===== src/rtl/counter_seq_pkg.sv =====
// ============================================================================
//  counter_seq_pkg
//  Shared state encodings and default widths for the counter sequencer.
//  Rev 1.0
// ============================================================================
`default_nettype none

package counter_seq_pkg;

  localparam int DEF_BITS = 4;
  localparam int DEF_REPW = 4;

  localparam logic [1:0] S_IDLE = 2'd0;
  localparam logic [1:0] S_UP   = 2'd1;
  localparam logic [1:0] S_DOWN = 2'd2;
  localparam logic [1:0] S_DONE = 2'd3;

  typedef enum logic [1:0] {
    ST_IDLE = S_IDLE,
    ST_UP   = S_UP,
    ST_DOWN = S_DOWN,
    ST_DONE = S_DONE
  } state_e;

endpackage

`default_nettype wire


===== src/rtl/counter.sv =====
// ============================================================================
//  counter
//  Up/down counter: +1 when select=1, -1 when select=0, async clear.
//  Rev 1.0
// ============================================================================
`default_nettype none

module counter #(
  parameter int bits = 4
) (
  input  logic            clk,
  input  logic            rst,
  input  logic            select,
  output logic [bits-1:0] count
);

  logic [bits-1:0] count_q;
  logic [bits-1:0] count_d;

  always_comb begin
    count_d = select ? count_q + bits'(1) : count_q - bits'(1);
  end

  always_ff @(posedge clk or posedge rst) begin
    if (rst) begin
      count_q <= '0;
    end else begin
      count_q <= count_d;
    end
  end

  assign count = count_q;

endmodule

`default_nettype wire


===== src/rtl/counter_seq_top.sv =====
// ============================================================================
//  counter_seq_top
//  Pin-level wrapper pairing the sequencer with its counter.
//  Rev 1.0
// ============================================================================
`default_nettype none

module counter_seq_top
  import counter_seq_pkg::*;
#(
  parameter int bits = DEF_BITS,
  parameter int repw = DEF_REPW
) (
  input  logic            clk,
  input  logic            rst,
  input  logic            start,
  input  logic            stop,
  input  logic [bits-1:0] target,
  input  logic [repw-1:0] reps,
  output logic [bits-1:0] count,
  output logic            busy,
  output logic            done,
  output logic            err
);

  logic w_select;
  logic w_cnt_rst;

  counter_seq #(
    .bits (bits),
    .repw (repw)
  ) u_seq (
    .clk        (clk),
    .rst        (rst),
    .start      (start),
    .stop       (stop),
    .target     (target),
    .reps       (reps),
    .cnt_count  (count),
    .cnt_select (w_select),
    .cnt_rst    (w_cnt_rst),
    .busy       (busy),
    .done       (done),
    .err        (err)
  );

  counter #(
    .bits (bits)
  ) u_cnt (
    .clk    (clk),
    .rst    (w_cnt_rst | rst),
    .select (w_select),
    .count  (count)
  );

endmodule

`default_nettype wire


===== src/rtl/counter_seq.sv =====
// ============================================================================
//  counter_seq
//  Drives a counter's select/rst so its count traces 0 -> target -> 0
//  for a programmed number of repetitions. All outputs come from flops.
//  Rev 1.0
// ============================================================================
`default_nettype none

module counter_seq
  import counter_seq_pkg::*;
#(
  parameter int bits = DEF_BITS,
  parameter int repw = DEF_REPW
) (
  input  logic            clk,
  input  logic            rst,
  input  logic            start,
  input  logic            stop,
  input  logic [bits-1:0] target,
  input  logic [repw-1:0] reps,
  input  logic [bits-1:0] cnt_count,
  output logic            cnt_select,
  output logic            cnt_rst,
  output logic            busy,
  output logic            done,
  output logic            err
);

  state_e          state_q, state_d;
  logic [bits-1:0] tgt_q, tgt_d;
  logic [repw-1:0] reps_q, reps_d;
  logic [repw-1:0] rep_q, rep_d;
  logic            sel_q, sel_d;
  logic            cnt_rst_q, cnt_rst_d;
  logic            busy_q, busy_d;
  logic            done_q, done_d;
  logic            err_q, err_d;

  always_comb begin
    state_d = state_q;
    tgt_d   = tgt_q;
    reps_d  = reps_q;
    rep_d   = rep_q;
    err_d   = 1'b0;

    case (state_q)
      ST_IDLE: begin
        // stop beats start, and suppresses the zero-target error too
        if (start && !stop) begin
          if (target != '0) begin
            tgt_d   = target;
            reps_d  = reps;
            rep_d   = reps;
            state_d = ST_UP;
          end else begin
            err_d = 1'b1;
          end
        end
      end
      ST_UP: begin
        if (stop) begin
          state_d = ST_DONE;
        end else if (cnt_count == tgt_q - bits'(1)) begin
          state_d = ST_DOWN;
        end
      end
      ST_DOWN: begin
        if (stop) begin
          state_d = ST_DONE;
        end else if (cnt_count == bits'(1)) begin
          if ((reps_q != '0) && (rep_q == repw'(1))) begin
            state_d = ST_DONE;
          end else begin
            state_d = ST_UP;
            if (reps_q != '0) begin
              rep_d = rep_q - repw'(1);
            end
          end
        end
      end
      ST_DONE: begin
        state_d = ST_IDLE;
      end
      default: begin
        state_d = ST_IDLE;
      end
    endcase

    // Outputs are decoded from the next state so they land in flops
    // together with it; select changes one edge before the turnaround.
    sel_d     = (state_d != ST_DOWN);
    cnt_rst_d = (state_d == ST_IDLE) || (state_d == ST_DONE);
    busy_d    = (state_d == ST_UP) || (state_d == ST_DOWN);
    done_d    = (state_d == ST_DONE);
  end

  always_ff @(posedge clk or posedge rst) begin
    if (rst) begin
      state_q   <= ST_IDLE;
      tgt_q     <= '0;
      reps_q    <= '0;
      rep_q     <= '0;
      sel_q     <= 1'b1;
      cnt_rst_q <= 1'b1;
      busy_q    <= 1'b0;
      done_q    <= 1'b0;
      err_q     <= 1'b0;
    end else begin
      state_q   <= state_d;
      tgt_q     <= tgt_d;
      reps_q    <= reps_d;
      rep_q     <= rep_d;
      sel_q     <= sel_d;
      cnt_rst_q <= cnt_rst_d;
      busy_q    <= busy_d;
      done_q    <= done_d;
      err_q     <= err_d;
    end
  end

  assign cnt_select = sel_q;
  assign cnt_rst    = cnt_rst_q;
  assign busy       = busy_q;
  assign done       = done_q;
  assign err        = err_q;

endmodule

`default_nettype wire


===== config.mk =====
export PLATFORM = ihp-sg13g2
export DESIGN_NAME = counter_seq_top
export DESIGN_NICKNAME = d
export VERILOG_FILES = /design/src/rtl/counter_seq_pkg.sv /design/src/rtl/counter.sv /design/src/rtl/counter_seq_top.sv /design/src/rtl/counter_seq.sv
export SDC_FILE = /design/constraint.sdc
export NUM_CORES = 1
export LEC_CHECK = 0
export BUFFER_PORTS_ARGS = -buffer_cell sg13g2_buf_2
export CORE_AREA = 18 18 95 91
export DETAILED_ROUTE_END_ITERATION = 8
export DIE_AREA = 0 0 113 109
export PLACE_DENSITY_LB_ADDON = 0.1
export REMOVE_ABC_BUFFERS = 1
export SYNTH_ARGS = -nofsm -noshare
export SYNTH_HDL_FRONTEND = slang
export SYNTH_SLANG_ARGS = --single-unit

===== constraint.sdc =====
create_clock -name clk -period 2.5 [get_ports clk]
set_clock_uncertainty 0.1 [all_clocks]
set_input_delay 0.5 -clock clk [delete_from_list [all_inputs] [get_ports clk]]
set_output_delay 0.5 -clock clk [all_outputs]
set_load 0.01 [all_outputs]

==> results of run 1 <==
-- placed cells by master (no fill, tap or decap), types with 4 or more instances in the layout --
cell type  Yosys  routed
nor2_1        11      11
mux2_1         8       8
nor2b_1        7       7
a221oi_1       4       4
buf_1          0       5
buf_4          0       5
nor3_1         7       7
a21oi_1        5       5
nand2_1       10      10
inv_1          6       7
o21ai_1       10      10
dfrbpq_1      23      23
xnor2_1        7       7
buf_2          0      18
-- routing by layer --
layer	wire length [µm]	vias up
Metal3	1760	4
Metal5	0	-
Metal4	47	0
Metal1	-	515
Metal2	1770	412
-- state kept, by name (all words and copies together) (netlist names) --
register / flops
u_seq.rep_q: 4
u_seq.done: 1
u_seq.state_q: 2
u_seq.reps_q: 4
u_seq.busy: 1
u_cnt.count: 4
u_seq.err: 1
u_seq.cnt_rst: 1
u_seq.cnt_select: 1
u_seq.tgt_q: 4
-- worst max-delay path, cell delays in order --
cell and delay, ps:
buf_2 90, nand2b_2 130, nor4_2 270, a21o_1 240, a21oi_2 80, a21oi_1 80
-- how the worst min path moves through the flow --
stage,start,endpoint,cells past startpoint
final,u_seq.rep_q[3],u_seq.rep_q[3],2
after global routing,u_seq.rep_q[3],u_seq.rep_q[3],2
after CTS,u_seq.rep_q[3],u_seq.rep_q[3],2
after detailed placement,u_seq.rep_q[3],u_seq.rep_q[3],2
after global placement,u_seq.rep_q[3],u_seq.rep_q[3],2
after floorplan,u_seq.rep_q[3],u_seq.rep_q[3],2
-- kinds of logic (layout without fill, tap and decap cells) --
logic type / count (synthesis) / after routing / share of synthesized area [%]
mux: 8 / 8 / 6.25
simple gates: 53 / 53 / 22.2
xor+xnor: 8 / 8 / 5.00
compound gates: 25 / 25 / 11.6
flops: 23 / 23 / 48.5
buf+inv: 10 / 35 / 6.41
-- power breakdown --
group,internal (W),switching [W]
combinational,0.000212,0.000199
sequential,0.000701,0.000101
clock,0.0000749,0.0000765
-- area by class of cell --
class                           instances  area share, %
Sequential cell                        23           45.4
Multi-Input combinational cell         94           42.1
Timing Repair Buffer                   23           8.04
Clock buffer                            5           2.92
Inverter                                6           1.31
Clock inverter                          1          0.219
-- through the flow --
stage	power, W	std cells	hold WS [ps]
after floorplan	0.00110	123	174
after global routing	0.00145	152	224
after CTS	0.00137	152	209
after global placement	0.00122	146	198
final	0.00136	152	210
after detailed placement	0.00122	146	196
==> flow_metrics.py, run 1 <==
metrics = {
    "global_route": {
        "antenna_found_initial": 0,
        "grt.total_usage_pct": 4.43,
        "grtUsagemetal2_pct": 10.0,
        "grt_overflow": 0,
        "grt_max_degree": 9,
        "use_metal3_pct": 7.87,
        "grt_pass1_vias": 979,
        "grt_busiest_layer": "Metal2",
        "metal4_usage_pct": 0,
        "grt_first_pass_wirelength_um": 5900,
    },
    "critical_path": {
        "worstPathMaxFanout": 7,
        "worst_setup_path_end_kind": "register",
        "r2r_end": "u_seq.done",
        "crit_arrival_ps": 1390,
        "r2r_start": "u_seq.state_q[1]",
        "crit_type": "input pin to register",
        "crit_path_end": "u_seq.rep_q[2]",
        "r2r_slack_ps": 1290,
        "cp-start-kind": "input pin",
        "cp-startpoint": "stop",
        "r2r_cells": 5,
        "required_ps": 2460,
    },
    "outcome": {
        "status": "complete, no violations",
    },
    "clock_tree": {
        "clock_sinks": 23,
        "cts_resized": 0,
        "cts_buffers": 5,
        "cts.clk_slew.worst_paths_ps": 40,
        "htreeDepth": 2,
        "post-cts-setup-buffers": 0,
        "clockBufferDepth": 2,
        "cts_tree": "built",
        "ctsHoldBuffers": 0,
        "clockRootBuffer": "buf_4",
        "clock_latency_ps": 190,
    },
    "sta": {
        "finalHoldViolations": 0,
        "fin_tns_setup_ps": 0,
        "slew_headroom_pct": 87.1,
        "finalMaxSlewViolations": 0,
        "grt_setup_unrepaired": "false",
        "drv_fanout": 0,
        "tightest_slew_ps": 323,
        "period_share_pct": 57.2,
        "fmax_mhz": 700,
        "layout_setup_ws_ps": 1070,
        "min_period_ps": 1430,
        "finalSetupViolCount": 0,
    },
    "floorplanning": {
        "die_y_um": 109,
        "io_pins": 19,
        "fp.coreArea_um2": 5480,
        "taps": 0,
        "die_x_um": 113,
        "start_util_pct": 42.4,
        "fp.dieArea_um2": 12300,
        "rows": 19,
    },
    "final_layout": {
        "register_area_um2": 1130,
        "drive_gt1_share_pct": 20.4,
        "multiInputGateArea_um2": 1050,
        "post-route-util_pct": 45.3,
        "antennaDiodeCount": 0,
        "n_fill_cell": 331,
        "fin_nets": 165,
        "design_area_um2": 2480,
        "syn_to_final_growth_pct": 6.95,
    },
    "placement": {
        "dpl_worst_slack_ps": 859,
        "port_buffers": 18,
        "placedInstanceArea_um2": 2410,
        "gp_congestion": 0.470,
        "dp_hpwl_um": 2860,
    },
    "logic_synthesis": {
        "ys.flop_type": "dfrbpq_1",
        "avgSynthCellArea_um2": 18.3,
        "synth_commonest_cells": "23 x dfrbpq_1, 11 x nor2_1, 10 x nand2_1, 10 x o21ai_1, 8 x mux2_1",
        "synth.largest_area_cell": "dfrbpq_1",
        "synth.distinct_cells": 28,
        "ys_top_cells_by_area": "dfrbpq_1 49%, mux2_1 6.3%, xnor2_1 4.4%, o21ai_1 3.9%, nor2_1 3.4%",
        "yosysTopAreaCellShare_pct": 48.5,
        "ys_seq_area_share_pct": 48.5,
        "synth_cells": 127,
        "synth_warnings": 1,
        "yosysMostFrequentCell": "dfrbpq_1",
        "syn-cell-area_um2": 2320,
        "ys_ff_latch": 23,
    },
    "pwr": {
        "powerDensity_nw_per_um2": 549,
        "ir_worst_vdd_uv": 8720,
        "p_leak_nw": 198,
    },
    "detailed_routing": {
        "wl_um": 3580,
        "detailedRoute.firstPassIterationCount": 4,
        "vias": 931,
        "drt_iter0_markers": 72,
        "post_drt_wl_per_cell_um": 23.6,
        "drc": 0,
        "viasPerCell": 6.13,
        "antenna_left": 0,
    },
    "worst_hold_path": {
        "min_path_type": "register to register",
    },
    "run": {
        "cap_viol_max_count": 0,
    },
}
(Power assumes the default switching activity.)
==> run 2: changes to the inputs <==
clock period = 1.4 ns   (was 2.5 ns; I/O delays follow)
==> run 2 against run 1 <==
  * Clock power grew 82%
  * Combinational power grew 81%
  * Global-route usage is essentially flat
  * Cell area grew 1.4%
  * Clock-buffer cell count is the same
  * Final cell count grew 1.3%
  * Via count grew 0.54%
  * Core utilization grew 0.63 points
  * Flip-flop and latch count is the same
  * First-iteration DRC count shrank 36%
  * Worst setup slack lost 860 ps
==> flow_metrics.py, run 2 (synthesis gave the netlist of run 1 again) <==
metrics = {
    "final_layout": {
        "register_area_um2": 1130,
        "drive_gt1_share_pct": 22.1,
        "n_fill_cell": 335,
        "syn_to_final_growth_pct": 8.44,
        "layout_commonest_cell": "dfrbpq_1",
        "multiInputGateArea_um2": 1050,
        "final_cell_mix": "23 x dfrbpq_1, 20 x buf_2, 11 x nor2_1",
        "antennaDiodeCount": 0,
        "design_area_um2": 2520,
        "fin_nets": 167,
    },
    "detailed_routing": {
        "detailedRoute.firstPassIterationCount": 4,
        "vias": 936,
        "drt_iter0_markers": 46,
        "wl_um": 3640,
        "post_drt_wl_per_cell_um": 23.6,
        "drc": 0,
        "viasPerCell": 6.08,
        "antenna_left": 0,
    },
    "clock_tree": {
        "cts_buffers": 5,
        "cts_resized": 0,
        "post-cts-setup-buffers": 0,
        "clockRootBuffer": "buf_4",
        "clockBufferDepth": 2,
        "htreeDepth": 2,
        "cts.clk_slew.worst_paths_ps": 50,
        "ctsHoldBuffers": 0,
        "clock_latency_ps": 190,
        "cts_tree": "built",
        "clock_sinks": 23,
    },
    "critical_path": {
        "worst_setup_path_end_kind": "register",
        "crit_type": "register to register",
        "crit_arrival_ps": 1160,
        "required_ps": 1370,
        "worstPathMaxFanout": 8,
        "cp-start-kind": "register",
    },
    "global_route": {
        "antenna_found_initial": 0,
        "grt_busiest_layer": "Metal2",
        "grt_first_pass_wirelength_um": 5910,
        "metal4_usage_pct": 0,
        "use_metal3_pct": 8.02,
        "grt_max_degree": 9,
        "grtUsagemetal2_pct": 9.67,
        "grt_pass1_vias": 994,
        "grt.total_usage_pct": 4.39,
        "grt_overflow": 0,
    },
    "sta": {
        "fmax_mhz": 838,
        "fin_tns_setup_ps": 0,
        "min_period_ps": 1190,
        "grt_setup_unrepaired": "false",
        "slew_headroom_pct": 89.4,
        "drv_fanout": 0,
        "tightest_slew_ps": 266,
        "finalHoldViolations": 0,
        "finalMaxSlewViolations": 0,
        "period_share_pct": 85.2,
        "finalSetupViolCount": 0,
    },
    "pwr": {
        "power_w": 0.00245,
        "switchingPower_w": 0.000679,
        "power_frac_seq_pct": 58.3,
        "intPower_w": 0.00177,
        "pwr-share-clk_pct": 11.3,
        "p_comb_share_pct": 30.4,
        "powerDensity_nw_per_um2": 974,
        "p_leak_nw": 196,
        "ir_worst_vdd_uv": 5770,
        "p_sw_share_pct": 27.7,
    },
    "run": {
        "cap_viol_max_count": 0,
    },
    "floorplanning": {
        "die_x_um": 113,
        "io_pins": 19,
        "fp.coreArea_um2": 5480,
        "rows": 19,
        "start_util_pct": 42.4,
        "die_y_um": 109,
        "fp.dieArea_um2": 12300,
        "taps": 0,
    },
    "placement": {
        "port_buffers": 18,
        "gp_congestion": 0.470,
        "dp_hpwl_um": 2900,
        "placedInstanceArea_um2": 2440,
    },
    "outcome": {
        "status": "complete, no violations",
    },
    "worst_hold_path": {
        "min_path_type": "input pin to register",
    },
}
run 2: worst paths after layout:
kind                                start               to  slack, ps  cells after the start
hold / removal                       stop    u_seq.cnt_rst        160                      2
hold reg to reg            u_seq.rep_q[3]   u_seq.rep_q[3]        210                      2
min in group asynchronous             rst  u_seq.reps_q[1]        330                      2
setup / recovery           u_cnt.count[0]   u_seq.rep_q[1]        210                      5
setup reg to reg           u_cnt.count[0]   u_seq.rep_q[1]        210                      5
max in group asynchronous             rst   u_seq.rep_q[3]        660                      3
run 2: cell type report:
type                    count  share of cell area, %
clock buffers               5                   2.88
repair buffers             25                   9.29
clock inverters             1                  0.216
inverters                   6                   1.30
multi-input cells          94                   41.6
flip-flops and latches     23                   44.7
run 2: worst max-delay path, cell delays in order (launching register included):
cell and delay, ps:
dfrbpq_1 280, nand2b_1 120, nor4_2 160, a21o_1 250
a21oi_2 90, a21oi_1 70
run 2: power by group through the flow:
stage | Sequential (W) | Clock [W] | Combinational [W]
after floorplan | 0.00142 | 0 | 0.000536
after global placement | 0.00144 | 0 | 0.000744
after detailed placement | 0.00144 | 0 | 0.000750
after CTS | 0.00143 | 0.000285 | 0.000754
after global routing | 0.00146 | 0.000313 | 0.000840
final | 0.00143 | 0.000276 | 0.000746
run 2: through the flow:
step | std cells | hold slack [ps] | utilization [%] | setup WS [ps]
3_5_place_dp | 148 | 197 | 44.5 | 126
2_1_floorplan | 123 | 174 | - | 67.6
3_3_place_gp | 148 | 193 | 44.5 | 154
5_1_grt | 154 | 148 | 45.9 | 74.2
6_report | 154 | 157 | 45.9 | 207
4_1_cts | 154 | 149 | 45.9 | 183
run 2: routing by layer:
layer,routed length (µm),vias up
Metal5,0,-
Metal4,43,0
Metal3,1790,12
Metal2,1810,409
Metal1,-,515
==> run 3: changes to the inputs <==
CTS_BUF_LIST = sg13g2_buf_16   (was unset)
==> run 3 against run 2 <==
  * Flip-flop and latch count is the same
  * Sequential power hardly changed
  * Cell area increased by 6.1%
  * Clock-buffer cell count is the same
  * Critical endpoint unchanged
  * Final cell count stayed put
  * Via count rose by 0.21%
  * Core utilization up 2.8 points
  * Sequential share of layout area decreased by 2.6 points
  * Fmax up 0.99%
  * Critical path depth stayed put
  * Non-clock buffer count stayed put
==> flow_metrics.py, run 3 (synthesis gave the netlist of run 1 again) <==
metrics = {
    "outcome": {
        "status": "complete, no violations",
    },
    "placement": {
        "gp_congestion": 0.470,
        "dp_hpwl_um": 2900,
        "placed_cells": 148,
        "port_buffers": 18,
    },
    "floorplanning": {
        "rows": 19,
        "start_util_pct": 42.4,
        "fp.coreArea_um2": 5480,
        "die_y_um": 109,
        "fp.dieArea_um2": 12300,
        "die_x_um": 113,
        "taps": 0,
        "io_pins": 19,
    },
    "clock_tree": {
        "clock_latency_ps": 130,
        "cts_tree": "built",
        "clockBufferDepth": 2,
        "post-cts-setup-buffers": 0,
        "cts_resized": 0,
        "htreeDepth": 2,
        "ctsHoldBuffers": 0,
        "cts_buffers": 5,
        "clock_sinks": 23,
        "clockRootBuffer": "buf_16",
        "cts.clk_slew.worst_paths_ps": 20,
    },
    "global_route": {
        "grt.total_usage_pct": 4.58,
        "grt_first_pass_wirelength_um": 5980,
        "antenna_found_initial": 0,
        "grt_overflow": 0,
        "grt_pass1_vias": 989,
        "grt_max_degree": 9,
    },
    "critical_path": {
        "r2r_start": "u_cnt.count[0]",
        "cp_num_buf_inv": 0,
        "crit_arrival_ps": 1090,
        "cpLargestDelayFamily": "compound AO/OA/AOI/OAI gates",
        "cp-startpoint": "u_cnt.count[0]",
        "worstPathMaxFanout": 8,
        "worst_setup_path_end_kind": "register",
        "path_cells": "nand2b_1 -> nor4_2 -> a21o_1 -> a21oi_2 -> a21oi_1",
        "crit_path_top_delay_cell": "dfrbpq_1",
        "cp-start-kind": "register",
        "required_ps": 1310,
        "cpPeakStageDelay_ps": 260,
        "crit_type": "register to register",
    },
    "final_layout": {
        "stdcell_count": 154,
        "final_cell_mix": "23 x dfrbpq_1, 20 x buf_2, 11 x nor2_1",
        "drive_gt1_share_pct": 22.1,
        "n_fill_cell": 324,
        "syn_to_final_growth_pct": 15.1,
        "antennaDiodeCount": 0,
        "layout_commonest_cell": "dfrbpq_1",
        "fin_nets": 167,
    },
    "detailed_routing": {
        "post_drt_wl_per_cell_um": 24.0,
        "wl_metal3_um": 1760,
        "wl_um": 3690,
        "drc": 0,
        "viasPerCell": 6.09,
        "detailedRoute.firstPassIterationCount": 4,
        "route.metal4.wl_um": 57,
        "antenna_left": 0,
        "wl_metal2_um": 1870,
        "drt_iter0_markers": 49,
        "vias": 938,
    },
    "sta": {
        "fin_tns_setup_ps": 0,
        "slew_headroom_pct": 89.5,
        "finalMaxSlewViolations": 0,
        "drv_fanout": 0,
        "fmax_mhz": 847,
        "tightest_slew_ps": 265,
        "period_share_pct": 84.4,
        "finalHoldViolations": 0,
        "grt_setup_unrepaired": "false",
        "min_period_ps": 1180,
        "finalSetupViolCount": 0,
    },
    "pwr": {
        "p_leak_nw": 191,
        "powerDensity_nw_per_um2": 1090,
        "ir_worst_vdd_uv": 5790,
    },
    "run": {
        "cap_viol_max_count": 0,
    },
    "worst_hold_path": {
        "min_from": "u_seq.rep_q[3]",
        "min_path_type": "register to register",
    },
}
[run 3: stage by stage]
stage / setup slack [ps] / power (W) / utilization (%) / hold WS, ps / instance area, µm²
after CTS: 191 / 0.00293 / 48.8 / 204 / 2670
after detailed placement: 126 / 0.00219 / 44.5 / 197 / 2440
after floorplan: 67.6 / 0.00196 / - / 174 / 2210
after global routing: 80.9 / 0.00307 / 48.8 / 212 / 2670
final: 219 / 0.00290 / 48.8 / 203 / 2670
after global placement: 154 / 0.00218 / 44.5 / 193 / 2440
[run 3: layer usage]
metal,global-route usage [%],vias to the layer above,part of all wire [%]
Metal5,0,-,0
Metal2,11.0,415,51
Metal1,-,517,-
Metal3,7.64,6,48
Metal4,0,0,1.5
[run 3: layout make-up]
cell class	instances	area (µm²)	share of cell area [%]
clock buffer	5	227	8.49
timing repair buffer	25	234	8.76
sequential	23	1130	42.2
multi-input combinational	94	1050	39.2
inverter	6	32.7	1.22
clock inverter	1	5.44	0.204
[run 3: final timing paths]
kind                                   end  slack (ps)  depth (start not counted)
min                         u_seq.rep_q[3]         200                          2
min reg2reg                 u_seq.rep_q[3]         200                          2
max in group asynchronous   u_seq.rep_q[0]         600                          3
min in group asynchronous  u_seq.reps_q[1]         390                          2
max reg2reg                 u_seq.rep_q[1]         220                          5
max                         u_seq.rep_q[1]         220                          5
[run 3: worst register-to-register path, stage by stage, from the launching register on]
cell,delay (ps)
dfrbpq_1,260
nand2b_1,120
nor4_2,160
a21o_1,250
a21oi_2,90
a21oi_1,70
[run 3: where the power goes]
| part | internal [W] | switching (W) |
|---|---|---|
| sequential | 0.00126 | 0.000179 |
| clock | 0.000522 | 0.000199 |
| combinational | 0.000389 | 0.000356 |
